[src/rtl/alu_pkg.sv]
// alu_pkg: opcode encodings and sequencer state encodings shared by the
// shared-ALU arbiter, its ALU core and anything that builds requests for it.
package alu_pkg;

  localparam logic [2:0] OP_ADD = 3'b000;
  localparam logic [2:0] OP_SUB = 3'b001;
  localparam logic [2:0] OP_AND = 3'b010;
  localparam logic [2:0] OP_OR  = 3'b011;
  localparam logic [2:0] OP_XOR = 3'b100;
  localparam logic [2:0] OP_SLT = 3'b101;

  typedef enum logic [1:0] {
    ST_IDLE = 2'b00,
    ST_EXEC = 2'b01,
    ST_RESP = 2'b10
  } state_t;

endpackage

[src/rtl/alu_share_arb_if.sv]
// alu_share_arb_if: request/grant/result bundle between the requesters
// (master side) and the shared-ALU arbiter (slave side). Per-requester
// fields are packed with requester i in slice i.
interface alu_share_arb_if #(
  parameter int N    = 32,
  parameter int NREQ = 2
);
  logic [NREQ-1:0]   req;
  logic [3*NREQ-1:0] op;
  logic [N*NREQ-1:0] a_in;
  logic [N*NREQ-1:0] b_in;
  logic [NREQ-1:0]   gnt;
  logic [N-1:0]      res;
  logic [NREQ-1:0]   res_valid;
  logic              busy;

  modport master (
    output req, op, a_in, b_in,
    input  gnt, res, res_valid, busy
  );

  modport slave (
    input  req, op, a_in, b_in,
    output gnt, res, res_valid, busy
  );
endinterface

[src/rtl/alu_core.sv]
// alu_core: purely combinational ALU. SUB and SLT share the one subtractor;
// SLT is the sign bit of the wrapped difference with no overflow correction.
// Reserved opcodes produce zero.
module alu_core
  import alu_pkg::*;
#(
  parameter int N = 32
) (
  input  logic [2:0]   op,
  input  logic [N-1:0] a,
  input  logic [N-1:0] b,
  output logic [N-1:0] result
);

  logic [N-1:0] diff;

  assign diff = a - b;

  // Opcode decode onto the shared adder/subtractor and bitwise units.
  always_comb begin
    result = '0;
    case (op)
      OP_ADD:  result = a + b;
      OP_SUB:  result = diff;
      OP_AND:  result = a & b;
      OP_OR:   result = a | b;
      OP_XOR:  result = a ^ b;
      OP_SLT:  result = {{(N-1){1'b0}}, diff[N-1]};
      default: result = '0;
    endcase
  end

endmodule

[src/rtl/alu_share_arb.sv]
// alu_share_arb: arbitrates NREQ requesters onto one shared ALU core.
// IDLE picks a winner and latches its operands, EXEC pulses gnt while the
// core evaluates, RESP presents the registered result with a one-hot
// res_valid. Configuration macro ALU_ARB_RR_EN selects round-robin
// arbitration (search from pointer+1); without it, lowest index wins and
// no pointer register exists.
module alu_share_arb
  import alu_pkg::*;
#(
  parameter int N    = 32,
  parameter int NREQ = 2
) (
  input  logic          clk,
  input  logic          rst,
  alu_share_arb_if.slave bus
);

  localparam int IW = (NREQ > 1) ? $clog2(NREQ) : 1;

  state_t          state;
  logic [2:0]      op_q;
  logic [N-1:0]    a_q;
  logic [N-1:0]    b_q;
  logic [IW-1:0]   win_q;
  logic [N-1:0]    alu_res;
  logic [IW-1:0]   win_idx;
  logic            win_any;
  int              cand;
  logic [NREQ-1:0] one;

  assign one = {{(NREQ-1){1'b0}}, 1'b1};

`ifdef ALU_ARB_RR_EN
  logic [IW-1:0] ptr;

  // Round-robin winner search starting one past the last winner.
  always_comb begin
    win_idx = '0;
    win_any = 1'b0;
    cand    = 0;
    for (int k = 0; k < NREQ; k++) begin
      cand = (int'(ptr) + 1 + k) % NREQ;
      if (!win_any && bus.req[cand]) begin
        win_any = 1'b1;
        win_idx = IW'(cand);
      end
    end
  end
`else
  // Fixed-priority winner search, lowest index first.
  always_comb begin
    win_idx = '0;
    win_any = 1'b0;
    cand    = 0;
    for (int k = 0; k < NREQ; k++) begin
      cand = k;
      if (!win_any && bus.req[cand]) begin
        win_any = 1'b1;
        win_idx = IW'(cand);
      end
    end
  end
`endif

  alu_core #(.N(N)) u_core (
    .op     (op_q),
    .a      (a_q),
    .b      (b_q),
    .result (alu_res)
  );

  // Sequencer FSM with all outputs registered; operands are captured only
  // on the IDLE->EXEC transition so later input changes cannot leak in.
  always_ff @(posedge clk) begin
    if (rst) begin
      state         <= ST_IDLE;
      bus.gnt       <= '0;
      bus.res_valid <= '0;
      bus.res       <= '0;
      bus.busy      <= 1'b0;
      op_q          <= '0;
      a_q           <= '0;
      b_q           <= '0;
      win_q         <= '0;
`ifdef ALU_ARB_RR_EN
      ptr           <= IW'(NREQ - 1);
`endif
    end else begin
      case (state)
        ST_IDLE: begin
          bus.res_valid <= '0;
          if (win_any) begin
            op_q     <= bus.op[3*int'(win_idx) +: 3];
            a_q      <= bus.a_in[N*int'(win_idx) +: N];
            b_q      <= bus.b_in[N*int'(win_idx) +: N];
            win_q    <= win_idx;
            bus.gnt  <= one << win_idx;
            bus.busy <= 1'b1;
            state    <= ST_EXEC;
          end
        end
        ST_EXEC: begin
          bus.gnt       <= '0;
          bus.res       <= alu_res;
          bus.res_valid <= one << win_q;
          state         <= ST_RESP;
        end
        ST_RESP: begin
          bus.res_valid <= '0;
          bus.busy      <= 1'b0;
`ifdef ALU_ARB_RR_EN
          ptr           <= win_q;
`endif
          state         <= ST_IDLE;
        end
        default: begin
          bus.gnt       <= '0;
          bus.res_valid <= '0;
          bus.busy      <= 1'b0;
          state         <= ST_IDLE;
        end
      endcase
    end
  end

endmodule

[src/flat_wrapper.sv]
// flat-port wrapper written by rule: the top's interface ports become plain ports
module alu_share_arb_flat import alu_pkg::*;
#(
  parameter int N    = 32,
  parameter int NREQ = 2
)
  (clk, rst, bus_req, bus_op, bus_a_in, bus_b_in, bus_gnt, bus_res, bus_res_valid, bus_busy);
  alu_share_arb_if #(.N(N), .NREQ(NREQ)) bus_i ();
  input  logic clk;
  input  logic rst;
  input wire logic [$bits(bus_i.req)-1:0] bus_req;
  input wire logic [$bits(bus_i.op)-1:0] bus_op;
  input wire logic [$bits(bus_i.a_in)-1:0] bus_a_in;
  input wire logic [$bits(bus_i.b_in)-1:0] bus_b_in;
  output wire logic [$bits(bus_i.gnt)-1:0] bus_gnt;
  output wire logic [$bits(bus_i.res)-1:0] bus_res;
  output wire logic [$bits(bus_i.res_valid)-1:0] bus_res_valid;
  output wire logic [$bits(bus_i.busy)-1:0] bus_busy;
  assign bus_i.req = bus_req;
  assign bus_i.op = bus_op;
  assign bus_i.a_in = bus_a_in;
  assign bus_i.b_in = bus_b_in;
  assign bus_gnt = bus_i.gnt;
  assign bus_res = bus_i.res;
  assign bus_res_valid = bus_i.res_valid;
  assign bus_busy = bus_i.busy;
  alu_share_arb #(.N(N), .NREQ(NREQ)) u_core (.clk(clk), .rst(rst), .bus(bus_i));
endmodule
[config.mk]
export PLATFORM = asap7
export DESIGN_NAME = alu_share_arb_flat
export DESIGN_NICKNAME = d
export VERILOG_FILES = /design/src/rtl/alu_pkg.sv /design/src/rtl/alu_share_arb_if.sv /design/src/rtl/alu_core.sv /design/src/rtl/alu_share_arb.sv /design/src/flat_wrapper.sv
export SDC_FILE = /design/constraint.sdc
export NUM_CORES = 1
export LEC_CHECK = 0
export BUFFER_PORTS_ARGS = -buffer_cell BUFx4_ASAP7_75t_R
export CAP_MARGIN = 10
export CORE_ASPECT_RATIO = 1.1
export CORE_MARGIN = 1
export CORE_UTILIZATION = 60
export CORNER = TC
export DETAILED_ROUTE_END_ITERATION = 10
export GPL_TIMING_DRIVEN = 0
export PLACE_DENSITY_LB_ADDON = 0.08
export SYNTH_ARGS = -nofsm -noshare
export SYNTH_HDL_FRONTEND = slang
export SYNTH_HIERARCHICAL = 1
export SYNTH_MINIMUM_KEEP_SIZE = 0
export SYNTH_SLANG_ARGS = --single-unit
[constraint.sdc]
# times in ps, capacitances in fF
create_clock -name clk -period 605 [get_ports clk]
set_input_delay 121 -clock clk [delete_from_list [all_inputs] [get_ports clk]]
set_output_delay 121 -clock clk [all_outputs]
set_load 0.5 [all_outputs]
Word level (Yosys, flattened, before mapping)
Index checks and enable logic that the tools add are counted.
{"block": "totals", "register_bits": 107, "inputBits": 138, "out_inout_bits": 37, "elab_cells": 48}
{"block": "op_classes", "addsub": 2, "multipliers": 1, "n_eq_ne": 8, "n_shift": 5, "muxes": 10, "bitwise_logic": 5, "reduce_logical": 8}
{"operator": "one-hot mux 32 bit (6 select lines)", "n": 1}
{"operator": "indexed part select 64 x 7 -> 32 bit", "n": 2}
{"operator": "adder 32 bit", "n": 1}
{"operator": "bitwise AND 32 bit", "n": 1}
{"operator": "bitwise OR 32 bit", "n": 1}
{"operator": "indexed part select 6 x 32 -> 3 bit", "n": 1}
{"operator": "subtractor 32 bit", "n": 1}
{"operator": "XOR 32 bit", "n": 1}
{"operator": "one-hot mux 2 bit (2 select lines)", "n": 2}
{"operator": "== test 3 x 2 -> 1 bit (second input constant)", "n": 2}
{"operator": "== test 3 bit (second input constant)", "n": 2}
{"operator": "AND reduction 2 bit", "n": 3}
{"operator": "2-to-1 mux 1 bit", "n": 4}
{"operator": "2-to-1 mux 2 bit", "n": 2}
{"operator": "<< shifter 1 x 1 -> 2 bit (first input constant)", "n": 2}
{"operator": "== test 3 x 1 -> 1 bit (second input constant)", "n": 1}
{"operator": "zero test 3 bit", "n": 1}
{"operator": "multiplier 2 x 1 -> 3 bit (first input constant)", "n": 1}
{"operator": "== test 2 x 1 -> 1 bit (second input constant)", "n": 1}
{"operator": "== test 2 bit (second input constant)", "n": 1}
{"operator": "zero test 2 bit", "n": 1}
{"operator": "!= test 2 x 1 -> 1 bit (second input constant)", "n": 1}
{"operator": "inverter 1 bit", "n": 2}
{"operator": "one-hot mux 1 bit (2 select lines)", "n": 1}
{"operator": "other kinds (3)", "n": 3}

Logic depth before layout (Yosys ltp)
Gate-level depths: netlist of the first run.
{"block": "depth", "depth_word": 7, "mapped_depth": 15, "depth_no_buf": 15}

Hierarchy
The synthesis of the first run kept the hierarchy.
{"module": "alu_core", "instances": 1, "cells_per_inst": 824, "area_per_inst_um2": 87.363}
{"module": "alu_share_arb", "instances": 1, "cells_per_inst": 634, "area_per_inst_um2": 84.112}

Least setup slack after synthesis of the first run
OpenSTA, ideal clock, no wires.
{"block": "synth_path", "path_type": "register to register", "startpoint": "reg u_core.a_q[1]", "endpoint": "reg u_core/bus.res[22] (netlist name)", "setup_time_ps": 6.8, "t_arrival_ps": 459.0, "required_time_ps": 598.2, "path_slack_ps": 139.3, "path_stages_with_launch": 15, "path_buffers": 0, "period_less_slack_ps": 465.7, "cell_sequence": "DFFHQNx1 INVx1 INVx1 FAx1 INVx1 MAJx2 AO211x2 AND2x2 OA211x2 OAI21x1 NOR3x1 AO221x1 AO221x2 OR3x1 OA211x2"}
{"block": "synth_via", "elab_chain_len": 2, "elab_cells_between_ends": 3}
{"element": "start: declaration", "line": "alu_share_arb.sv:22", "source": "logic [N-1:0] a_q;"}
{"element": "start signal: assignment", "line": "alu_share_arb.sv:94", "source": "a_q <= bus.a_in[N*int'(win_idx) +: N];"}
{"element": "subtractor 32 bit / adder 32 bit (equally long branches)", "line": "alu_core.sv:17, alu_core.sv:23"}
{"element": "one-hot mux 32 bit (6 select lines) *", "line": "alu_core.sv:22", "source": "case (op)"}
{"element": "net u_core.alu_res[22]", "line": "alu_share_arb.sv:25", "source": "logic [N-1:0] alu_res;"}
Mark *: on every way through the listed nets, which the timed path passes. The rest lies on a longest branch.
A chain may end at the register's enable or synchronous reset.

Worst setup path after layout of the first run
{"block": "layout_path", "startpoint": "reg u_core.a_q[1]", "endpoint": "reg u_core/bus.res[22] (netlist name)"}
{"block": "layout_via", "elab_chain_len": 2, "elab_cells_between_ends": 3}
{"element": "subtractor 32 bit / adder 32 bit (equally long branches)", "line": "alu_core.sv:17, alu_core.sv:23"}
{"element": "one-hot mux 32 bit (6 select lines) *", "line": "alu_core.sv:22"}
{"element": "net u_core.alu_res[22]", "line": "alu_share_arb.sv:25"}
Marked as above.

==> results.tsv, run 1 <==
metric	value	unit
worstHoldPathType	flip-flop to flip-flop	
m2Wirelength	1550	um
grtUsageTotal	14.7	%
postRouteAntennaNets	0	
fp-row-count	65	
nets	1781	
ys_ff_latch	107	
drt_iter0_markers	383	
final.min_clock_period	537	ps
rsz0062_at_grt	false	
holdBufCountCts	0	
path_clk_slew	34	ps
final_util	69.2	%
synthFlopType	DFFHQNx1	
grt_max_degree	20	
grt_overflow	0	
fp.dieArea	357	um^2
finalPower	993	uW
syn_to_final_growth	14.0	%
critPathMaxFanout	8	
cts_resized	0	
holdWs	56.9	ps
vias	14346	
fmax	1860	MHz
yosys-top-cells-count	183 x OA21x2, 181 x INVx1, 107 x DFFHQNx1	
crit_top_cell	INVx1	
place_congestion	0.668	
synth_most_common_cell	OA21x2	
first_pass_iters	6	
synth_top_area_share	18.2	%
numClockSinks	107	
clockBufferDepth	2	
end_kind	flip-flop	
worst-path-buf-inv	3	
wl_m4	646	um
p_leak	172	nW
worstPathCellList	INVx1 > INVx1 > FAx1 > INVx1 > MAJx2 > AO211x2 > AND2x2 > OA211x2 > OAI21x1 > NOR3x1 > AO221x1 > AO221x2 > OR3x1 > OA211x2	
routed_wl	4450	um
status	complete, no violations	
synthCells	1458	
chipWidth	18.1	um
tightest_slew	106	ps
ctsRootBufferMaster	BUFx4	
maxCapViolCount	0	
seq_area_frac_synth	18.2	%
layout-drive-gt1-share	54.4	%
antenna_cells	0	
cts_made_buffers	9	
grt_pass1_vias	12800	
finalSetupViolations	0	
worstSetupPathType	flip-flop to flip-flop	
syn_area	171	um^2
finalCritPeriodShare	88.7	%
slew_headroom	66.9	%
avgSynthCellArea	0.118	um^2
fill_cells	1570	
cp_top_family	compound AO/OA/AOI/OAI gates	
fin_area	195	um^2
p_per_area	5080	nW/um^2
yosysWarnings	34	
timing.setup.tns	0	ps
slew_violations	0	
grt_pass1_wl	6610	um
cts_tree	built	
synthTopCellsByArea	DFFHQNx1 18%, OA21x2 11%, OA31x2 8.8%	
dieHeight	19.7	um
cpMaxStageDelayCell	DFFHQNx1	
synth_top_cell_by_area	DFFHQNx1	
irDropWorstVdd	2.18	mV
wl_m3	2120	um
viasPerCell	8.08	
worst_ep_arrival_time	606	ps
wire_per_inst	2.51	um
ios	175	
ys_async_sr_fraction	0	%
skew	6.40	ps
cts.htree.levels	3	
synth_nets	1598	
hpwl	3720	um
io_buffers	172	
hold_viol_final	0	
initial_core_util	60.7	%
synth_cell_types	46	
clk_latency	71	ps
postPlaceCellArea	193	um^2
drcViolationCount	0	
postCtsSetupRepairBufs	0	
core_area	282	um^2
cpPeakStageDelay	54	ps
required	675	ps
start_kind	flip-flop	
[worst paths after layout]
| path | startpoint | to | slack [ps] | cells past startpoint |
|---|---|---|---|---|
| min | u_core/win_q | u_core/bus.res_valid[0] | 57 | 1 |
| min reg2reg | u_core/win_q | u_core/bus.res_valid[0] | 57 | 1 |
| max reg2reg | u_core/a_q[1] | u_core/bus.res[22] | 68 | 14 |
| max | u_core/a_q[1] | u_core/bus.res[22] | 68 | 14 |
[per-stage QoR]
stage / setup WS (ps) / instances
after global placement: 89.9 / 1760
after detailed placement: 86.7 / 1760
after CTS: 83.1 / 1776
final: 68.3 / 1776
after global routing: 65.8 / 1776
after floorplan: 139 / 1458
[cells in the final DEF (no fill, tap or decap), types with 4 or more instances in the layout]
cell      instances
OA211x2          55
OA22x2            4
BUFx2            87
OAI21x1          16
AO22x1            5
MAJx2            66
AND2x2           91
AND3x1           98
OA31x2           69
AO32x1           16
XNOR2x2          34
OR3x1            55
NOR2x1           28
AO21x1           90
AOI22x1           5
OR4x1            14
INVx1           181
XOR2x2           28
NAND2x1          49
AOI21x1          26
AOI211x1          6
OA21x2          183
AO211x2           6
BUFx6f            8
AND4x1            6
AO31x2            5
AO221x1          22
BUFx4f            6
DFFHQNx1        107
NOR3x1            4
BUFx4           181
OR2x2            23
AO222x2          12
XNOR2x1          11
BUFx3            23
[power breakdown]
group	switching [mW]	internal, mW	leakage (nW)
Sequential	0.00608	0.240	24.2
Combinational	0.310	0.313	145
Clock	0.0827	0.0411	2.17
Total	0.399	0.594	172
[state kept, by name (all words and copies together) (netlist names)]
register and count:
u_core/state 2, u_core/bus.busy 1, u_core/op_q 3, u_core/a_q 32, u_core/win_q 1, u_core/b_q 32
u_core/bus.res_valid 2, u_core/bus.gnt 2, u_core/bus.res 32
[worst reg2reg max path, stage by stage, from the launching register on]
cell and delay [ps]:
DFFHQNx1 54, INVx1 42, INVx1 43, FAx1 42
INVx1 23, MAJx2 36, AO211x2 28, AND2x2 23
OA211x2 42, OAI21x1 40, NOR3x1 30, AO221x1 34
AO221x2 35, OR3x1 28, OA211x2 35
[metal layers]
layer | up-vias | share of wire (%) | global-route usage, %
M1 | 5500 | - | -
M2 | 7613 | 35 | 32.1
M3 | 1100 | 48 | 30.1
M4 | 133 | 15 | 6.18
M5 | 0 | 3.1 | 3.11
M6 | 0 | 0 | 0
M7 | - | 0 | 0
[cells by family (layout without fill, tap and decap cells)]
logic type               after synthesis  in the layout  share of synthesized area, %
adder cells (fa/ha/maj)               68             68                          5.29
XOR/XNOR                              73             73                          6.92
AND/OR/NAND/NOR                      375            375                          19.6
AO/OA/AOI/OAI                        527            527                          39.0
buffers and inverters                308            496                          10.9
flip-flops                           107            107                          18.2
[final cells by class]
class                           instances  area (um^2)  share of cell area, %
Buffer                                126         10.7                   5.50
Clock buffer                           10         1.12                  0.574
Clock inverter                          6         1.49                  0.761
Inverter                              182         7.98                   4.08
Multi-Input combinational cell       1043          122                   62.2
Sequential cell                       107         31.2                   16.0
Tap cell                              130         3.79                   1.94
Timing Repair Buffer                  172         17.6                   8.98
No activity file was read; power rests on OpenSTA's default activity.
==> inputs of run 2 (changes only) <==
--- a/config.mk
+++ b/config.mk
@@ -7,9 +7,11 @@
 export LEC_CHECK = 0
 export BUFFER_PORTS_ARGS = -buffer_cell BUFx4_ASAP7_75t_R
 export CAP_MARGIN = 10
+export CELL_PAD_IN_SITES_DETAIL_PLACEMENT = 1
+export CELL_PAD_IN_SITES_GLOBAL_PLACEMENT = 2
 export CORE_ASPECT_RATIO = 1.1
 export CORE_MARGIN = 1
-export CORE_UTILIZATION = 60
+export CORE_UTILIZATION = 38
 export CORNER = TC
 export DETAILED_ROUTE_END_ITERATION = 10
 export GPL_TIMING_DRIVEN = 0
==> results.tsv, run 2 (same netlist as run 1, synthesis figures left out) <==
metric	value	unit
status	complete, no violations	
min_path_cells	1	
final_common_cell	OA21x2	
io_buffers	172	
place_congestion	0.612	
worstHoldPathType	flip-flop to flip-flop	
grtUsageTotal	12.0	%
ff2ff_path_depth	14	
fmax	1840	MHz
end_kind	flip-flop	
finalNonFillerCells	1810	
cts.htree.levels	3	
cts_made_buffers	9	
finalSetupViolations	0	
ctsRootBufferMaster	BUFx8	
clockBufferDepth	2	
routed_wl	5460	um
path_clk_slew	22	ps
clk_latency	63	ps
timing.setup.tns	0	ps
cpMaxStageDelayCell	DFFHQNx1	
crit_top_cell	INVx1	
skew	5.61	ps
nets	1781	
holdBufCountCts	0	
vias	14298	
p_leak	174	nW
grt_overflow	0	
viasPerCell	7.90	
reg2reg_to	u_core/bus.res[22]	
grt_pass1_vias	13273	
core_area	447	um^2
postPlaceCellArea	194	um^2
holdCritStartpoint	u_core/win_q	
rsz0062_at_grt	false	
finalPower	1.05	mW
fp.dieArea	540	um^2
worstSetupPathType	flip-flop to flip-flop	
layout-drive-gt1-share	54.4	%
ios	175	
final_util	44.1	%
cpPeakStageDelay	50	ps
postCtsSetupRepairBufs	0	
initial_core_util	38.3	%
slew_headroom	68.3	%
dieHeight	24.3	um
p_per_area	5320	nW/um^2
tightest_slew	102	ps
worst_ep_arrival_time	599	ps
syn_to_final_growth	14.9	%
slew_violations	0	
cts_tree	built	
required	662	ps
cts_resized	0	
postRouteAntennaNets	0	
worst-path-buf-inv	3	
final.min_clock_period	543	ps
start_kind	flip-flop	
fp-row-count	82	
layout_common_cells	183 x OA21x2, 181 x INVx1, 172 x BUFx4, 107 x DFFHQNx1, 98 x AND3x1	
placedCellCount	1794	
antenna_cells	0	
drcViolationCount	0	
hpwl	4590	um
irDropWorstVdd	1.47	mV
top_regs	u_core/a_q x32, u_core/b_q x32, u_core/bus.res x32	
worstPathCellList	INVx1 > INVx1 > FAx1 > INVx1 > MAJx2 > AO211x2 > AND2x2 > OA211x2 > OAI21x1 > NOR3x1 > AO221x1 > AO221x2 > OR3x1 > OA211x2	
maxCapViolCount	0	
wire_per_inst	3.02	um
fin_area	197	um^2
grt_pass1_wl	7900	um
finalCritPeriodShare	89.7	%
chipWidth	22.3	um
hold_viol_final	0	
cp_top_family	compound AO/OA/AOI/OAI gates	
r2r_start	u_core/a_q[1]	
critPathMaxFanout	8	
reg2reg_slack	62	ps
numClockSinks	107	
first_pass_iters	4	
min_to	u_core/bus.res_valid[0]	
cp-startpoint	u_core/a_q[1]	
drt_iter0_markers	257	
grt_max_degree	20	
[run 2: how the worst max path moves through the flow]
| stage | to | slack (ps) | depth (start not counted) |
|---|---|---|---|
| final | u_core/bus.res[22] | 62 | 14 |
| after global routing | u_core/bus.res[22] | 48 | 14 |
| after CTS | u_core/bus.res[22] | 69 | 14 |
| after detailed placement | u_core/bus.res[22] | 76 | 14 |
| after global placement | u_core/bus.res[22] | 79 | 14 |
| after floorplan | u_core/bus.res[22] | 139 | 14 |
[run 2: final cells by class]
cell class | instances | area [um^2]
Multi-Input combinational cell | 1043 | 122
Tap cell | 164 | 4.78
Sequential cell | 107 | 31.2
Inverter | 182 | 7.98
Timing Repair Buffer | 172 | 17.6
Buffer | 126 | 10.7
Fill cell | 3055 | 250
Clock inverter | 5 | 0.948
Clock buffer | 11 | 2.22
[run 2: report_power, final]
part           leakage, nW  total [mW]  switching (mW)  internal, mW
Combinational          145       0.633           0.320         0.313
Sequential            24.2       0.247         0.00609         0.241
Clock                 3.91       0.168          0.0881        0.0802
[run 2: through the flow]
step	hold WS [ps]	setup WS, ps
after floorplan	58.3	139
after global placement	59.4	79.2
after detailed placement	61.3	76.5
after CTS	61.2	69.4
after global routing	63.7	47.6
final	61.7	62.2
[run 2: metal layers]
layer	vias to the layer above	wire, um	global-route usage, %
M7	-	0	0
M6	0	0	0
M5	0	139	2.62
M4	109	442	3.68
M3	706	2620	24.6
M2	7984	2260	27.3
M1	5499	-	-
==> inputs of run 3 (changes only) <==
--- a/config.mk
+++ b/config.mk
@@ -5,6 +5,7 @@
 export SDC_FILE = /design/constraint.sdc
 export NUM_CORES = 1
 export LEC_CHECK = 0
+export ABC_AREA = 1
 export BUFFER_PORTS_ARGS = -buffer_cell BUFx4_ASAP7_75t_R
 export CAP_MARGIN = 10
 export CELL_PAD_IN_SITES_DETAIL_PLACEMENT = 1
==> results.tsv, run 3 <==
metric	value	unit
viasPerCell	6.93	
seq_area_frac_synth	15.9	%
start_kind	flip-flop	
swShare	48.8	%
fp-row-count	87	
seq_power_share	22.8	%
hpwl	4920	um
reg2reg_to	u_core/bus.res[17]	
clock_power_share	14.4	%
min_path_cells	1	
layout_common_cells	296 x OAI21x1, 234 x INVx1, 228 x NOR2x1, 216 x NAND2x1, 194 x AOI21x1	
synthCells	1750	
path_clk_slew	24	ps
routed_wl	5450	um
wl_m4	355	um
timing.setup.tns	0	ps
layout-drive-gt1-share	25.7	%
p_comb_share	62.8	%
grt_pass1_vias	14071	
grt_overflow	0	
wire_per_inst	2.58	um
holdBufCountCts	0	
numClockSinks	107	
rsz0062_at_grt	false	
maxCapViolCount	0	
fmax	2360	MHz
status	complete, no violations	
ys_ff_latch	107	
yosysWarnings	34	
ff2ff_path_depth	10	
worst_ep_arrival_time	473	ps
cts.htree.levels	3	
finalNonFillerCells	2111	
synth_most_common_cell	OAI21x1	
fp.dieArea	611	um^2
place_ws	181	ps
register_area	31.2	um^2
top_regs	u_core/a_q x32, u_core/b_q x32, u_core/bus.res x32	
r2r_start	u_core/op_q[1]	
drt_iter0_markers	163	
syn_area	196	um^2
fill_cells	3484	
finalCritPeriodShare	70.0	%
tightest_slew	147	ps
p_leak	178	nW
critPathMaxFanout	10	
yosys-top-cells-count	296 x OAI21x1, 234 x INVx1, 228 x NOR2x1	
synth_top_cell_by_area	OAI21x1	
synth_cell_types	35	
irDropWorstVdd	1.58	mV
placedCellCount	2095	
clk_latency	62	ps
hold_viol_final	0	
cts_tree	built	
syn_to_final_growth	13.0	%
slew_violations	0	
avgSynthCellArea	0.112	um^2
clockBufferDepth	2	
ys_async_sr_fraction	0	%
grtUsageTotal	10.9	%
reg2reg_slack	182	ps
p_int	561	uW
p_per_area	4950	nW/um^2
synth_top_area_share	17.6	%
wl_m3	2740	um
end_kind	flip-flop	
postRouteAntennaNets	0	
ctsRootBufferMaster	BUFx8	
postCtsSetupRepairBufs	0	
multi_input_area	145	um^2
synth_nets	1890	
m2Wirelength	2220	um
top_layer_used	M5	
synthTopCellsByArea	OAI21x1 18%, DFFHQNx1 16%, AOI21x1 12%	
chipWidth	23.7	um
cts_resized	0	
core_area	507	um^2
first_pass_iters	6	
worstSetupPathType	flip-flop to flip-flop	
cts_made_buffers	9	
grt_pass1_wl	8130	um
grt_max_degree	21	
dieHeight	25.8	um
drcViolationCount	0	
worstHoldPathType	flip-flop to flip-flop	
final_common_cell	OAI21x1	
slew_headroom	53.9	%
antenna_cells	0	
finalWorstSetupSlack	182	ps
initial_core_util	38.6	%
required	654	ps
io_buffers	171	
vias	14620	
place_congestion	0.604	
synthFlopType	DFFHQNx1	
holdCritStartpoint	u_core/bus.res[17]	
min_to	u_core/bus.res[17]	
nets	2072	
skew	4.01	ps
final.min_clock_period	423	ps
ios	175	
p_switching	535	uW
finalSetupViolations	0	
## run 3: critical path, stage by stage, from the launching register on
cell and delay (ps):
DFFHQNx1 52, INVx1 29, INVx1 35, AND3x1 31
BUFx2 31, INVx1 59, BUFx2 68, OR3x1 44
NAND2x1 19, OAI21x1 13, AOI21x1 14
## run 3: worst max-delay path by stage
stage,startpoint,endpoint,slack [ps],cells past startpoint
2_1_floorplan,u_core/b_q[0],u_core/bus.res[20],253,14
3_3_place_gp,u_core/op_q[1],u_core/bus.res[17],182,10
3_5_place_dp,u_core/op_q[1],u_core/bus.res[17],181,10
4_1_cts,u_core/op_q[1],u_core/bus.res[17],184,10
5_1_grt,u_core/op_q[1],u_core/bus.res[17],161,10
6_report,u_core/op_q[1],u_core/bus.res[17],182,10
## run 3: power by group through the flow
| stage | logic (mW) | clock network (mW) | registers (mW) |
|---|---|---|---|
| floorplan | 0.568 | 0 | 0.258 |
| global placement | 0.685 | 0 | 0.259 |
| detailed placement | 0.691 | 0 | 0.259 |
| CTS | 0.691 | 0.161 | 0.251 |
| global route | 0.722 | 0.167 | 0.252 |
| finish | 0.688 | 0.158 | 0.250 |
## run 3: per-stage QoR
stage	instance area (um^2)	utilization (%)	power (mW)	hold WS (ps)
after floorplan	196	-	0.826	51.4
after global placement	219	43.1	0.944	52.7
after detailed placement	219	43.1	0.950	53.2
after CTS	221	43.6	1.10	53.1
after global routing	221	43.6	1.14	53.2
final	221	43.6	1.10	52.2
## run 3: cell families (layout without fill, tap and decap cells)
group,Yosys count,count (layout),share of synthesized area (%)
adders and majority gates,2,2,0.208
AOI/OAI and AO/OA,581,581,34.5
buffers and inverters,343,530,10.0
and+or+nand+nor,641,641,33.1
DFF,107,107,15.9
xor gates and xnor gates,76,76,6.25
## run 3: metal layers
metal | global-route usage (%) | vias up
M1 | - | 5993
M2 | 24.2 | 8055
M3 | 22.9 | 485
M4 | 3.16 | 87
M5 | 2.42 | 0
M6 | 0 | 0
M7 | 0 | -
## run 3: cell type report
type | instances | share of cell area [%]
multi-input combinational | 1300 | 65.5
tap | 174 | 2.29
timing repair buffer | 171 | 7.88
sequential | 107 | 14.1
inverter | 252 | 5.11
clock inverter | 6 | 0.520
clock buffer | 10 | 0.803
buffer | 91 | 3.76
